### config.mk
export PLATFORM = asap7
export DESIGN_NAME = seq_frame_tx_flat
export DESIGN_NICKNAME = d
export VERILOG_FILES = /design/src/rtl/seq_frame_tx_if.sv /design/src/rtl/seq_frame_tx.sv /design/src/flat_wrapper.sv
export SDC_FILE = /design/constraint.sdc
export NUM_CORES = 1
export LEC_CHECK = 0
export BUFFER_PORTS_ARGS = -buffer_cell BUFx2_ASAP7_75t_R
export CAP_MARGIN = 20
export CELL_PAD_IN_SITES_DETAIL_PLACEMENT = 1
export CELL_PAD_IN_SITES_GLOBAL_PLACEMENT = 1
export CORE_ASPECT_RATIO = 1.2
export CORE_UTILIZATION = 44
export CORNER = BC
export CTS_CLUSTER_SIZE = 24
export DETAILED_ROUTE_END_ITERATION = 8
export HOLD_SLACK_MARGIN = 2.0
export PLACE_DENSITY_LB_ADDON = 0.1
export SYNTH_ARGS = -nofsm -noshare
export SYNTH_HDL_FRONTEND = slang
export SYNTH_SLANG_ARGS = --single-unit
### constraint.sdc
# times in ps, capacitances in fF
create_clock -name clk -period 170 [get_ports clk]
set_input_delay 34 -clock clk [delete_from_list [all_inputs] [get_ports clk]]
set_output_delay 34 -clock clk [all_outputs]
set_load 2 [all_outputs]
### src/rtl/seq_frame_tx_if.sv
// rtl/seq_frame_tx_if.sv - frame request and serial output bundle for seq_frame_tx
interface seq_frame_tx_if #(
    parameter int DATA_W = 8
);
    logic              start;
    logic [DATA_W-1:0] data;
    logic              dout;
    logic              busy;
    logic              done;
    logic [2:0]        stat;

    modport master (output start, data, input dout, busy, done, stat);
    modport slave  (input start, data, output dout, busy, done, stat);
endinterface

### src/rtl/seq_frame_tx.sv
// rtl/seq_frame_tx.sv - Moore serial frame transmitter: sync word then payload, MSB first
module seq_frame_tx #(
    parameter int                SYNC_W = 4,
    parameter logic [SYNC_W-1:0] SYNC   = 4'b1101,
    parameter int                DATA_W = 8
) (
    input  logic           clk,
    input  logic           clr,
    seq_frame_tx_if.slave  bus
);
    localparam int FRAME_W = SYNC_W + DATA_W;
    localparam int MAX_W   = (SYNC_W > DATA_W) ? SYNC_W : DATA_W;
    localparam int CNT_W   = (MAX_W > 1) ? $clog2(MAX_W) : 1;
    localparam logic [CNT_W-1:0] SYNC_LAST = CNT_W'(SYNC_W - 1);
    localparam logic [CNT_W-1:0] DATA_LAST = CNT_W'(DATA_W - 1);

    typedef enum logic [2:0] {
        S_IDLE = 3'b000,
        S_SYNC = 3'b001,
        S_DATA = 3'b010,
        S_DONE = 3'b011
    } state_t;

    state_t             state, state_next;
    logic [FRAME_W-1:0] shreg, shreg_next;
    logic [CNT_W-1:0]   cnt, cnt_next;

    always_ff @(posedge clk or posedge clr) begin
        if (clr) begin
            state <= S_IDLE;
            shreg <= '0;
            cnt   <= '0;
        end else begin
            state <= state_next;
            shreg <= shreg_next;
            cnt   <= cnt_next;
        end
    end

    always_comb begin
        state_next = state;
        shreg_next = shreg;
        cnt_next   = cnt;
        case (state)
            S_IDLE: begin
                if (bus.start) begin
                    shreg_next = {SYNC, bus.data};
                    cnt_next   = '0;
                    state_next = S_SYNC;
                end
            end
            S_SYNC: begin
                shreg_next = {shreg[FRAME_W-2:0], 1'b0};
                if (cnt == SYNC_LAST) begin
                    cnt_next   = '0;
                    state_next = S_DATA;
                end else begin
                    cnt_next = cnt + CNT_W'(1);
                end
            end
            S_DATA: begin
                shreg_next = {shreg[FRAME_W-2:0], 1'b0};
                if (cnt == DATA_LAST) begin
                    cnt_next   = '0;
                    state_next = S_DONE;
                end else begin
                    cnt_next = cnt + CNT_W'(1);
                end
            end
            S_DONE:  state_next = S_IDLE;
            default: state_next = S_IDLE;
        endcase
    end

    // Outputs decode registered state only, so clr clears them without waiting for an edge.
    always_comb begin
        bus.dout = 1'b0;
        bus.busy = 1'b0;
        bus.done = 1'b0;
        bus.stat = state;
        case (state)
            S_SYNC, S_DATA: begin
                bus.dout = shreg[FRAME_W-1];
                bus.busy = 1'b1;
            end
            S_DONE: begin
                bus.busy = 1'b1;
                bus.done = 1'b1;
            end
            default: ;
        endcase
    end
endmodule
### src/flat_wrapper.sv
// flat-port wrapper written by rule: the top's interface ports become plain ports
module seq_frame_tx_flat 
#(
    parameter int                SYNC_W = 4,
    parameter logic [SYNC_W-1:0] SYNC   = 4'b1101,
    parameter int                DATA_W = 8
)
  (clk, clr, bus_start, bus_data, bus_dout, bus_busy, bus_done, bus_stat);
  seq_frame_tx_if #(.DATA_W(DATA_W)) bus_i ();
  input  logic clk;
  input  logic clr;
  input wire logic [$bits(bus_i.start)-1:0] bus_start;
  input wire logic [$bits(bus_i.data)-1:0] bus_data;
  output wire logic [$bits(bus_i.dout)-1:0] bus_dout;
  output wire logic [$bits(bus_i.busy)-1:0] bus_busy;
  output wire logic [$bits(bus_i.done)-1:0] bus_done;
  output wire logic [$bits(bus_i.stat)-1:0] bus_stat;
  assign bus_i.start = bus_start;
  assign bus_i.data = bus_data;
  assign bus_dout = bus_i.dout;
  assign bus_busy = bus_i.busy;
  assign bus_done = bus_i.done;
  assign bus_stat = bus_i.stat;
  seq_frame_tx #(.SYNC_W(SYNC_W), .SYNC(SYNC), .DATA_W(DATA_W)) u_core (.clk(clk), .clr(clr), .bus(bus_i));
endmodule
After elaboration in Yosys (flattened, before gate mapping). Index checks and enable logic that the tools add are counted. Widths: inputs -> output; s select.

Bits in read-only memories: 0. Output and inout port bits: 6. Memories: 0. Latch bits: 0. Bits in writable memories: 0. Bits in registers: 18. Logic and storage cells: 33.

Div/mod/pow operators: 0. Multiply operators: 0. $lt $le $gt $ge: 0. Bitwise operators: 0. Shift-type cells: 0. Equal/unequal tests: 8. Reductions and logical operators: 8. Mux-type cells: 13. Add/sub/neg operators: 1.

Operators with widths (count): $pmux 12 s2 (1); $mux 3 (6); $pmux 3 s3 (2); $mux 12 (1); $eq 3x2->1 const B (3); $ne 2x1->1 const B (2); $reduce_and 2->1 (2); $add 3x1->3 const B (1); $eq 3x1->1 const B (1); $eq 3x3->1 const B (1); $logic_not 3->1 (1); $mux 1 (3); $reduce_and 3->1 (1); $reduce_bool 3->1 (1); $reduce_or 3->1 (1); $ne 2x2->1 const B (1); $reduce_bool 2->1 (1); $reduce_or 2->1 (1).

Longest topological paths before layout. Gate-level depths: netlist of run 1.

Depth after elaboration: 4. Depth in mapped cells: 6. Depth with buffers taken out: 4.

Least setup slack after synthesis of run 1. No wires, ideal clock.

Kind: reg2reg. Start: register u_core.state[1] (netlist: u_core.bus.stat[1]). End: register u_core.shreg[1]. Required time: 155.3 ps. Period minus slack after synthesis: 154.4 ps. Path slack: 15.6 ps. Cell stages (with the launch flop): 5. Arrival time: 139.7 ps. Path buffers: 1. Setup time: 14.7 ps. Cell sequence: DFFASRHQNx1 BUFx3 XOR2x2 AO32x1 AO21x1.

Longest elaborated chain between the ends: 4.

Ends and longest elaborated chain: start: declaration (RTL line seq_frame_tx.sv:24) `state_t state, state_next;`; start signal: assignment (RTL line seq_frame_tx.sv:34) `state <= state_next;`; $eq 3x1->1 or $eq 3x2->1 (tied branches) (RTL line seq_frame_tx.sv:44) `case (state)`; $reduce_or 2->1 (no source line); $reduce_bool 2->1 (no source line); $reduce_and 2->1 (no source line); end signal: assignment (RTL line seq_frame_tx.sv:35) `shreg <= shreg_next;`; end: declaration (RTL line seq_frame_tx.sv:25) `logic [FRAME_W-1:0] shreg, shreg_next;`.

Several ways; a longest one is shown, not always the timed one. A chain may end at the register's enable or synchronous reset.

Final worst setup path of run 1.
Start: register u_core.state[0] (netlist: u_core.bus.stat[0]). End: output bus_dout.

Longest elaborated chain between the ends: 3.

Ends and longest elaborated chain: $eq 3x1->1 or $eq 3x2->1 (tied branches) (RTL line seq_frame_tx.sv:81) `case (state)`; $reduce_or 2->1 (no source line) *; $mux 1 * (RTL line seq_frame_tx.sv:81); end: declaration (RTL line flat_wrapper.sv:14) `output wire logic [$bits(bus_i.dout)-1:0] bus_dout;`.

Every way passes the cells marked *; elsewhere a longest branch is shown, timed or not.

==> out/metrics.csv, run 1 <==
stage,metric,value,unit
critical_path,endpoint_kind,output pin,
critical_path,critPathSlowestCell,DFFASRHQNx1,
detailed_routing,wl_per_cell,1.660,µm
layout,drive_gt1_frac,0.4150,
yosys,syn-mean-instance-area,0.1411,µm²
critical_path,r2r_end,u_core.shreg[3]$_DFFE_PP0P_,
grt,grt_pass1_wl,498,µm
critical_path,cp_top_family,flip-flops,
die,initial_utilization,0.4631,
layout,n_antenna_cell,0,
power_and_ir_drop,pwr_density_cell,55160,mW/mm²
run,drv_cap,0,
die,io_pins,17,
critical_path,arrival,145,ps
critical_path,cp_cell_sequence,"BUFx6f, XNOR2x2, NOR2x1, BUFx3",
cts,cts_hold_buf,0,
die,die_h,8.204,µm
grt,grt_usage,0.06751,
sta,maxSlewViolCount,0,
cts,cts_tree,done,
sta,final-setup-viol-count,4,
critical_path,critPathBufInv,2,
layout,utilization,0.6330,
detailed_routing,routed-via-count,1104,
sta,finalCritPeriodShare,1.055,
min_path,hold_path_end,u_core.shreg[0]$_DFFE_PP0P_,
power_and_ir_drop,p_leak,0.009696,µW
cts,ctsLongestPathBuffers,2,
cts,clkLatencyLatePin,33,ps
yosys,yosysMostFrequentCell,DFFASRHQNx1,
grt,grt_pass1_vias,1076,
min_path,hold_start,bus_data[0],
critical_path,cp_slowest_stage_delay,45,ps
power_and_ir_drop,ir_worst_vdd,0.02028,V
power_and_ir_drop,seqPwrFrac,0.301,
placed_design,place_congestion,0.5101,
detailed_routing,drt_iter0_drc,4,
detailed_routing,routed_wl,317,µm
die,dieArea,58.82,µm²
cts,clk_pin_slew_worst_paths,23,ps
cts,h-tree-depth,1,
power_and_ir_drop,clkPwrFrac,0.075,
sta,relSlewSlack,0.6692,
yosys,synth_cells,100,
cts,cts.sinks,17,
sta,tns,-24.97,ps
sta,hold_slack,13.29,ps
critical_path,worstReg2RegStart,u_core.bus.stat[1]$_DFFE_PP0P_,
yosys,synth_top_cell_by_area,DFFASRHQNx1,
grt,grt_start_max_net_pins,18,
status,status,"finished, violations left",
sta,fin_crit,179.3,ps
yosys,netlist.area_leader.share,0.4566,
min_path,min_path_type,in2reg,
cts,cts_root_buf,BUFx2,
yosys,synth-seq-cells,17,
yosys,ys_seq_area_frac,0.4566,
placed_design,hpwl,210.6,µm
sta,clock_skew,2.505,ps
detailed_routing,drc,0,
cts,cts_buffers,3,
critical_path,worst-setup-path-type,reg2out,
detailed_routing,dr.pass1.iters,2,
yosys,synth_cell_types,28,
critical_path,reg2reg_depth,6,
power_and_ir_drop,p_sw_frac,0.3870,
die,fp.dieW,7.170,µm
die,core.rowCount,22,
layout,area_growth,36.68,%
detailed_routing,drt-vias-per-instance,5.780,
die,design.core.area,30.47,µm²
yosys,yosysWarnings,1,
sta,fmax,5.577,GHz
yosys,synth_top_cells_by_count,"DFFASRHQNx1 (17), AO21x1 (16), INVx1 (12), OA21x2 (7), NOR2x1 (6)",
sta,worst_slew_pin_slew,105.8,ps
yosys,synthesis.area,14.11,µm²
power_and_ir_drop,power,1064,µW
detailed_routing,ant_nets,0,
status,violations,negative setup slack,
critical_path,worst_setup_path_start_kind,register,
placed_design,io_buffers,15,
placed_design,post-place-ws,12.41,ps
sta,rsz0062_at_grt,true,
power_and_ir_drop,combPwrFrac,0.624,
layout,fin_nets,159,
yosys,async_flop_share,1.000,
grt,overflow,0,
min_path,worstHoldPathCells,2,
power_and_ir_drop,p_sw,411.7,µW
sta,worst_slack,-9.305,ps
critical_path,critical_path.max_fanout,5,
yosys,synth_flop_cell,DFFASRHQNx1,
yosys,synth_area_leaders,"DFFASRHQNx1 (46%), AO21x1 (9.9%), OA21x2 (5.1%)",
critical_path,r2r_slack,1,ps
sta,final_hold_viol_count,0,
power_and_ir_drop,power.internal,652.3,µW
critical_path,required,136,ps
[worst max-delay path by stage]
stage / depth (start not counted) / end / slack (ps) / startpoint
2_1_floorplan: 4 / u_core.shreg[1]$_DFFE_PP0P_ / 16 / u_core.bus.stat[1]$_DFFE_PP0P_
3_3_place_gp: 4 / bus_dout / 15 / u_core.bus.stat[1]$_DFFE_PP0P_
3_5_place_dp: 5 / u_core.shreg[3]$_DFFE_PP0P_ / 12 / u_core.bus.stat[1]$_DFFE_PP0P_
4_1_cts: 4 / bus_dout / -9 / u_core.bus.stat[1]$_DFFE_PP0P_
5_1_grt: 4 / bus_dout / -13 / u_core.bus.stat[1]$_DFFE_PP0P_
6_report: 4 / bus_dout / -9 / u_core.bus.stat[0]$_DFFE_PP0P_
[power by group through the flow]
| stage | clock network [µW] | registers [µW] | logic [µW] |
|---|---|---|---|
| detailed placement | 0 | 325 | 518 |
| global route | 82.6 | 324 | 688 |
| CTS | 80.2 | 319 | 614 |
| finish | 79.3 | 320 | 664 |
| floorplan | 0 | 315 | 450 |
| global placement | 0 | 323 | 513 |
[flip-flops by register name, indices dropped and copies added, names as in the netlist]
signal	count
u_core.bus.stat	2
u_core.cnt	3
u_core.shreg	12
[cells in the final DEF, fill, tap and decap left out, drive strengths merged]
| master | n |
|---|---|
| AO32 | 5 |
| OA211 | 3 |
| AND3 | 1 |
| AOI21 | 3 |
| OR3 | 2 |
| TIELO | 1 |
| BUF | 37 |
| AOI22 | 2 |
| XNOR2 | 1 |
| AND2 | 4 |
| INV | 14 |
| AND4 | 1 |
| NAND2 | 4 |
| AO21 | 17 |
| OA22 | 1 |
| AOI211 | 1 |
| OA21 | 7 |
| DFFASRHQN | 17 |
| OAI21 | 1 |
| TIEHI | 17 |
| XOR2 | 1 |
| NOR2 | 7 |
[final cells by class]
class,instances,area (µm²)
sequential,17,6.444
tie,18,0.7873
inverter,14,0.7436
clock buffer,4,0.2916
fill,235,11.18
tap,44,1.283
timing repair buffer,33,3.266
multi-input combinational,61,6.474
[stage by stage]
| stage | cells | cell area, µm² |
|---|---|---|
| after detailed placement | 174 | 17.15 |
| after global placement | 174 | 17.15 |
| final | 191 | 19.29 |
| after floorplan | 116 | 14.81 |
| after global routing | 191 | 19.29 |
| after CTS | 188 | 18.62 |
[routing by layer]
| layer | part of all wire | vias to the layer above | wire, µm | track usage |
|---|---|---|---|---|
| M3 | 0.55 | 48 | 174 | 0.1480 |
| M5 | 0.022 | 0 | 7 | 0.02219 |
| M4 | 0.060 | 7 | 19 | 0.01793 |
| M2 | 0.37 | 634 | 117 | 0.1384 |
| M1 | - | 415 | - | - |
| M7 | 0 | - | 0 | 0 |
| M6 | 0 | 0 | 0 | 0 |
[worst register-to-register path, stage by stage, from the launching register on]
cell	delay (ps)
DFFASRHQNx1	49
BUFx6f	17
BUFx4f	16
BUFx6f	15
XOR2x2	23
AO32x1	25
AOI21x1	10
[logic make-up (layout without fill, tap and decap cells)]
logic type / count (synthesis) / after routing / synth area share
buffers and inverters: 20 / 51 / 0.08781
DFF: 17 / 17 / 0.4566
and+or+nand+nor: 19 / 19 / 0.1271
other: 2 / 18 / 0.006198
xor gates and xnor gates: 2 / 2 / 0.02273
AOI/OAI and AO/OA: 40 / 40 / 0.2996
[repair_timing]
action	4_1_cts	5_1_grt
pin swaps	2	4
endpoints found under the setup margin	5	12
gates cloned	0	0
gates resized for setup	15	10
setup buffers	10	3
(Power assumes the default switching activity.)
==> inputs of run 2 (changes only) <==
==> constraint.sdc (replaced) <==
# times in ps, capacitances in fF
create_clock -name clk -period 170 [get_ports clk]
set_input_delay 8.5 -clock clk [delete_from_list [all_inputs] [get_ports clk]]
set_output_delay 8.5 -clock clk [all_outputs]
set_load 2 [all_outputs]
==> out/metrics.csv, run 2 (same netlist as run 1, synthesis figures left out) <==
stage,metric,value,unit,change
layout,fin_nets,160,,+0.63%
critical_path,critPathSlowestCell,DFFASRHQNx1,,
sta,fin_crit,165.2,ps,-14.11 ps
die,design.core.area,30.47,µm²,unchanged
critical_path,required,162,ps,+25 ps
power_and_ir_drop,ir_worst_vdd,0.02120,V,+4.5%
critical_path,cp_cell_sequence,"BUFx3, AND2x4, BUFx3, INVx1, BUFx2",,
min_path,min_path_type,in2reg,,
layout,utilization,0.6091,,-0.02392
die,dieArea,58.82,µm²,unchanged
placed_design,placed_area,17.23,µm²,+0.51%
grt,grt_pass1_vias,1050,,-2.4%
detailed_routing,ant_nets,0,,unchanged
die,die_h,8.204,µm,unchanged
layout,area_growth,31.51,%,
sta,relSlewSlack,0.6716,,+0.002355
critical_path,worst_setup_path_start_kind,register,,
cts,clkLatencyLatePin,32,ps,about the same
grt,grt_start_max_net_pins,18,,unchanged
cts,cts_tree,done,,
run,drv_cap,0,,unchanged
cts,cts_root_buf,BUFx2,,
critical_path,cp_slowest_stage_delay,49,ps,+3 ps
cts,cts.sinks,17,,unchanged
sta,tns,0,ps,+24.97 ps
placed_design,io_buffers,15,,unchanged
detailed_routing,wl_per_cell,1.505,µm,-9.3%
layout,final_area,18.56,µm²,-3.8%
layout,top_register,u_core.shreg,,
sta,worst_slew_pin_slew,105.1,ps,-0.7537 ps
cts,ctsLongestPathBuffers,2,,unchanged
sta,finalCritPeriodShare,0.9717,,-0.08301
critical_path,critical_path.max_fanout,9,,+4
die,fp.dieW,7.170,µm,unchanged
power_and_ir_drop,p_leak,0.008567,µW,-12%
power_and_ir_drop,pwr_density_cell,52720,mW/mm²,-4.4%
sta,fmax,6.053,GHz,+8.5%
detailed_routing,drt_iter0_drc,12,,+8
critical_path,arrival,157,ps,+11 ps
layout,layout_commonest_cell,BUFx2,,
sta,final_hold_viol_count,0,,unchanged
layout,stdcell_count,192,,+0.52%
sta,maxSlewViolCount,0,,unchanged
sta,final-setup-viol-count,0,,-4
detailed_routing,dr.pass1.iters,3,,+1
layout,largest_reg_flops,12,,unchanged
cts,cts_resized,0,,-15
sta,rsz0062_at_grt,false,,
critical_path,worst-setup-path-type,reg2out,,
critical_path,endpoint_kind,output pin,,
die,io_pins,17,,unchanged
detailed_routing,drc,0,,unchanged
cts,h-tree-depth,1,,unchanged
placed_design,post-place-ws,11.85,ps,-0.5570 ps
grt,overflow,0,,unchanged
grt,grt_pass1_wl,489,µm,-1.8%
cts,clk_pin_slew_worst_paths,22,ps,about the same
placed_design,hpwl,213.6,µm,+1.4%
detailed_routing,route.m4.wl,17,µm,-11%
detailed_routing,wl_m3,152,µm,-13%
sta,worst_slack,4.806,ps,+14.11 ps
placed_design,place_congestion,0.5037,,-1.3%
detailed_routing,drt-vias-per-instance,5.531,,-4.3%
cts,cts_buffers,3,,unchanged
die,initial_utilization,0.4631,,unchanged
detailed_routing,wl_m2,109,µm,-6.8%
detailed_routing,routed_wl,289,µm,-8.8%
sta,clock_skew,2.447,ps,-0.05752 ps
placed_design,dp_cells,175,,+0.57%
layout,drive_gt1_frac,0.3986,,-0.01632
critical_path,cpMostUsedCell,BUFx3,,
layout,n_antenna_cell,0,,unchanged
layout,final_cell_mix,"BUFx2 (26), DFFASRHQNx1 (17), TIEHIx1 (17)",,
status,status,"finished, final reports clean",,
detailed_routing,routed-via-count,1062,,-3.8%
die,core.rowCount,22,,unchanged
grt,grt_usage,0.06515,,-0.002362
[run 2: cell count changes in the layout (fill, tap and decap cells not counted), moves of 2 or more]
cell,delta
BUFx3,-5
BUFx6f,-3
BUFx4f,-2
BUFx2,+12
[run 2: critical path: cells and delay by family (launching register included)]
kind	cells	cell delay, ps
simple gates	1	15
flops	1	49
buf+inv	4	60
[run 2: worst paths after layout]
kind | startpoint | endpoint | slack (ps) | cells past startpoint
max in group asynchronous | clr | u_core.shreg[2]$_DFFE_PP0P_ | 142 | 3
setup / recovery | u_core.bus.stat[0]$_DFFE_PP0P_ | bus_busy | 5 | 5
min in group asynchronous | clr | u_core.shreg[5]$_DFFE_PP0P_ | 8 | 3
hold / removal | bus_start | u_core.shreg[0]$_DFFE_PP0P_ | 5 | 2
setup reg to reg | u_core.bus.stat[0]$_DFFE_PP0P_ | u_core.cnt[2]$_DFFE_PP0P_ | 11 | 5
hold reg to reg | u_core.shreg[2]$_DFFE_PP0P_ | u_core.shreg[2]$_DFFE_PP0P_ | 40 | 1
[run 2: stage by stage]
step,hold slack (ps),power (µW)
floorplan,13.04,765.1
global placement,25.25,852.0
finish,5.137,978.5
global route,6.519,1014
detailed placement,25.39,859.6
CTS,5.483,957.3
[run 2: layout make-up]
cell class | count | area [µm²]
Inverter | 14 | 0.6415
Tap cell | 44 | 1.283
Sequential cell | 17 | 6.444
Tie cell | 18 | 0.7873
Clock buffer | 4 | 0.2916
Timing Repair Buffer | 34 | 2.770
Multi-Input combinational cell | 61 | 6.342
Fill cell | 244 | 11.91
[run 2: timing repair]
action | 4_1_cts | 5_1_grt
gates cloned | 0 | 0
setup buffers | 3 | 3
hold buffers | 7 | 0
pin swaps | 0 | 0
setup endpoints to repair | 1 | 1
hold endpoints to repair | 22 | 0
[run 2: power breakdown]
| group | switching [µW] | internal, µW |
|---|---|---|
| Sequential | 65.6 | 253 |
| Clock | 47.0 | 31.5 |
| Combinational | 273 | 308 |
| Total | 385 | 593 |
[run 2: routing by layer]
layer,vias to the layer above,track usage,part of all wire
M1,417,-,-
M2,597,0.1358,0.38
M3,39,0.1395,0.53
M4,9,0.02009,0.059
M5,0,0.02076,0.031
M6,0,0,0
M7,-,0,0
==> inputs of run 3 (changes only) <==
ABC_AREA = 1   (was unset)
CORE_UTILIZATION = 46   (was 44)
PLACE_DENSITY = 0.88   (was unset)
PLACE_DENSITY_LB_ADDON = unset   (was 0.1)
==> out/metrics.csv, run 3 <==
stage,metric,value,unit,change
detailed_routing,drt-vias-per-instance,5.130,,-7.3%
sta,fmax,6.020,GHz,-0.55%
critical_path,r2r_slack,4,ps,-7 ps
min_path,hold_start,bus_data[6],,
detailed_routing,wl_per_cell,1.476,µm,-1.9%
placed_design,hpwl,255.2,µm,+19%
run,drv_cap,0,,unchanged
cts,ctsLongestPathBuffers,2,,unchanged
die,design.core.area,38.64,µm²,+27%
cts,cts.sinks,17,,unchanged
die,initial_utilization,0.4796,,+0.01647
cts,cts_tree,done,,
sta,worst_slew_pin_slew,106.0,ps,+0.9497 ps
detailed_routing,route.m4.wl,9,µm,-47%
detailed_routing,drc,0,,unchanged
detailed_routing,dr.pass1.iters,2,,-1
layout,utilization,0.5992,,-0.009846
yosys,synth_top_cell_by_area,DFFASRHQNx1,,
placed_design,place_congestion,0.4806,,-4.6%
sta,final-setup-viol-count,0,,unchanged
die,io_pins,17,,unchanged
sta,worst_slack,3.887,ps,-0.9190 ps
detailed_routing,wl_m2,118,µm,+8.3%
grt,overflow,0,,unchanged
critical_path,crit_path_start,u_core.bus.stat[1]$_DFFE_PP0P_,,
critical_path,r2r_end,u_core.shreg[2]$_DFFE_PP0P_,,
yosys,synth_cells,134,,+34%
sta,relSlewSlack,0.6686,,-0.002968
grt,grt_pass1_vias,1272,,+21%
sta,finalCritPeriodShare,0.9771,,+0.005406
critical_path,endpoint_kind,output pin,,
yosys,yosysWarnings,1,,unchanged
status,status,"finished, final reports clean",,
detailed_routing,wl_m3,198,µm,+30%
detailed_routing,drt_iter0_drc,17,,+5
layout,fin_nets,193,,+21%
critical_path,critical_path.max_fanout,9,,unchanged
critical_path,worst_setup_path_start_kind,register,,
detailed_routing,routed_wl,341,µm,+18%
detailed_routing,routed-via-count,1185,,+12%
placed_design,post-place-ws,15.20,ps,+3.353 ps
yosys,synth_area_leaders,"DFFASRHQNx1 (35%), NAND3x1 (14%), NAND2x1 (9.9%)",,
critical_path,worstReg2RegStart,u_core.bus.stat[1]$_DFFE_PP0P_,,
layout,largest_reg_flops,12,,unchanged
layout,final_cell_mix,"INVx1 (26), NAND2x1 (21), BUFx2 (21)",,
min_path,hold_path_end,u_core.shreg[6]$_DFFE_PP0P_,,
layout,n_antenna_cell,0,,unchanged
yosys,yosysMostFrequentCell,INVx1,,
critical_path,reg2reg_depth,6,,+1
layout,drive_gt1_frac,0.3149,,-0.08373
yosys,synth-seq-cells,17,,unchanged
yosys,synthesis.area,18.53,µm²,+31%
critical_path,arrival,158,ps,about the same
placed_design,placed_area,21.37,µm²,+24%
cts,cts_buffers,3,,unchanged
die,die_h,8.953,µm,+9.1%
yosys,ys_seq_area_frac,0.3478,,-0.1089
sta,fin_crit,166.1,ps,+0.9190 ps
yosys,netlist.area_leader.share,0.3478,,-0.1089
yosys,syn-mean-instance-area,0.1383,µm²,-2.0%
die,dieArea,69.78,µm²,+19%
layout,final_area,23.15,µm²,+25%
layout,top_register,u_core.shreg,,
cts,clkLatencyLatePin,34,ps,+2 ps
detailed_routing,ant_nets,0,,unchanged
sta,clock_skew,3.699,ps,+1.252 ps
die,core.rowCount,25,,+14%
sta,maxSlewViolCount,0,,unchanged
cts,cts_root_buf,BUFx2,,
grt,grt_pass1_wl,568,µm,+16%
die,fp.dieW,7.794,µm,+8.7%
power_and_ir_drop,pwr_density_cell,62670,mW/mm²,+19%
yosys,synth_cell_types,20,,-29%
layout,layout_commonest_cell,INVx1,,
power_and_ir_drop,ir_worst_vdd,0.02321,V,+9.5%
yosys,synth_top_cells_by_count,"INVx1 (26), NAND2x1 (21), DFFASRHQNx1 (17), NAND3x1 (16), NAND2x2 (12)",,
layout,area_growth,24.94,%,
critical_path,worst-setup-path-type,reg2out,,
critical_path,required,162,ps,about the same
layout,num-fill-cells,288,,+18%
cts,h-tree-depth,1,,unchanged
power_and_ir_drop,p_leak,0.01191,µW,+39%
yosys,synth_flop_cell,DFFASRHQNx1,,
sta,final_hold_viol_count,0,,unchanged
placed_design,io_buffers,15,,unchanged
grt,grt_usage,0.06566,,+0.0005078
yosys,async_flop_share,1.000,,unchanged
cts,clk_pin_slew_worst_paths,25,ps,+3 ps
grt,grt_start_max_net_pins,20,,+2
min_path,min_path_type,in2reg,,
min_path,worstHoldPathCells,5,,+3
-- run 3: stage by stage --
stage,hold WS [ps],instances,TNS (ps),total power (µW)
after floorplan,10.99,150,0,1115
after global routing,4.426,231,-1.712,1510
after global placement,24.52,214,0,1163
final,3.330,231,0,1451
after CTS,3.638,223,0,1340
after detailed placement,25.37,214,0,1185
-- run 3: layer usage --
| layer | share of wire | vias up | GRT usage |
|---|---|---|---|
| M1 | - | 477 | - |
| M2 | 0.35 | 653 | 0.1284 |
| M3 | 0.58 | 41 | 0.1501 |
| M4 | 0.026 | 14 | 0.01037 |
| M5 | 0.044 | 0 | 0.02681 |
| M6 | 0 | 0 | 0 |
| M7 | 0 | - | 0 |
-- run 3: area by class of cell --
type                            instances  area, µm²  area share
Timing Repair Buffer                   35      3.033      0.1310
Inverter                               26      1.137     0.04912
Clock buffer                            4     0.4520     0.01952
Tie cell                               18     0.7873     0.03401
Sequential cell                        17      6.444      0.2783
Tap cell                               50      1.458     0.06297
Multi-Input combinational cell         81      9.842      0.4251
-- run 3: cell families after synthesis --
group                  count (synthesis)  synth area share
AO/OA/AOI/OAI                         19            0.1164
XOR/XNOR                               2           0.01731
buffers and inverters                 34            0.1196
flip-flops                            17            0.3478
other                                  2          0.004721
AND/OR/NAND/NOR                       60            0.3942
-- run 3: how the worst max path moves through the flow --
stage                                              end  cells past startpoint
after floorplan           u_core.shreg[10]$_DFFE_PP0P_                      6
after global placement       u_core.cnt[2]$_DFFE_PP0P_                      5
after detailed placement     u_core.cnt[2]$_DFFE_PP0P_                      5
after CTS                                     bus_dout                      4
after global routing                          bus_dout                      4
final                                         bus_dout                      4
-- run 3: where the power goes --
part / switching (µW) / internal (µW) / leakage, µW
Sequential: 67.5 / 251 / 0.00192
Combinational: 594 / 424 / 0.00964
Clock: 51.1 / 63.5 / 0.000359
-- run 3: critical path, stage by stage (launching register included) --
cell         delay [ps]
DFFASRHQNx1          53
XNOR2x2              31
BUFx6f               16
NOR2x2                7
BUFx3                14
-- run 3: timing repair --
item,in CTS,in global routing
hold endpoints to repair,19,0
resized for setup,5,5
pin swaps,1,0
hold buffers,4,0
setup buffers,1,8
endpoints found under the setup margin,2,2
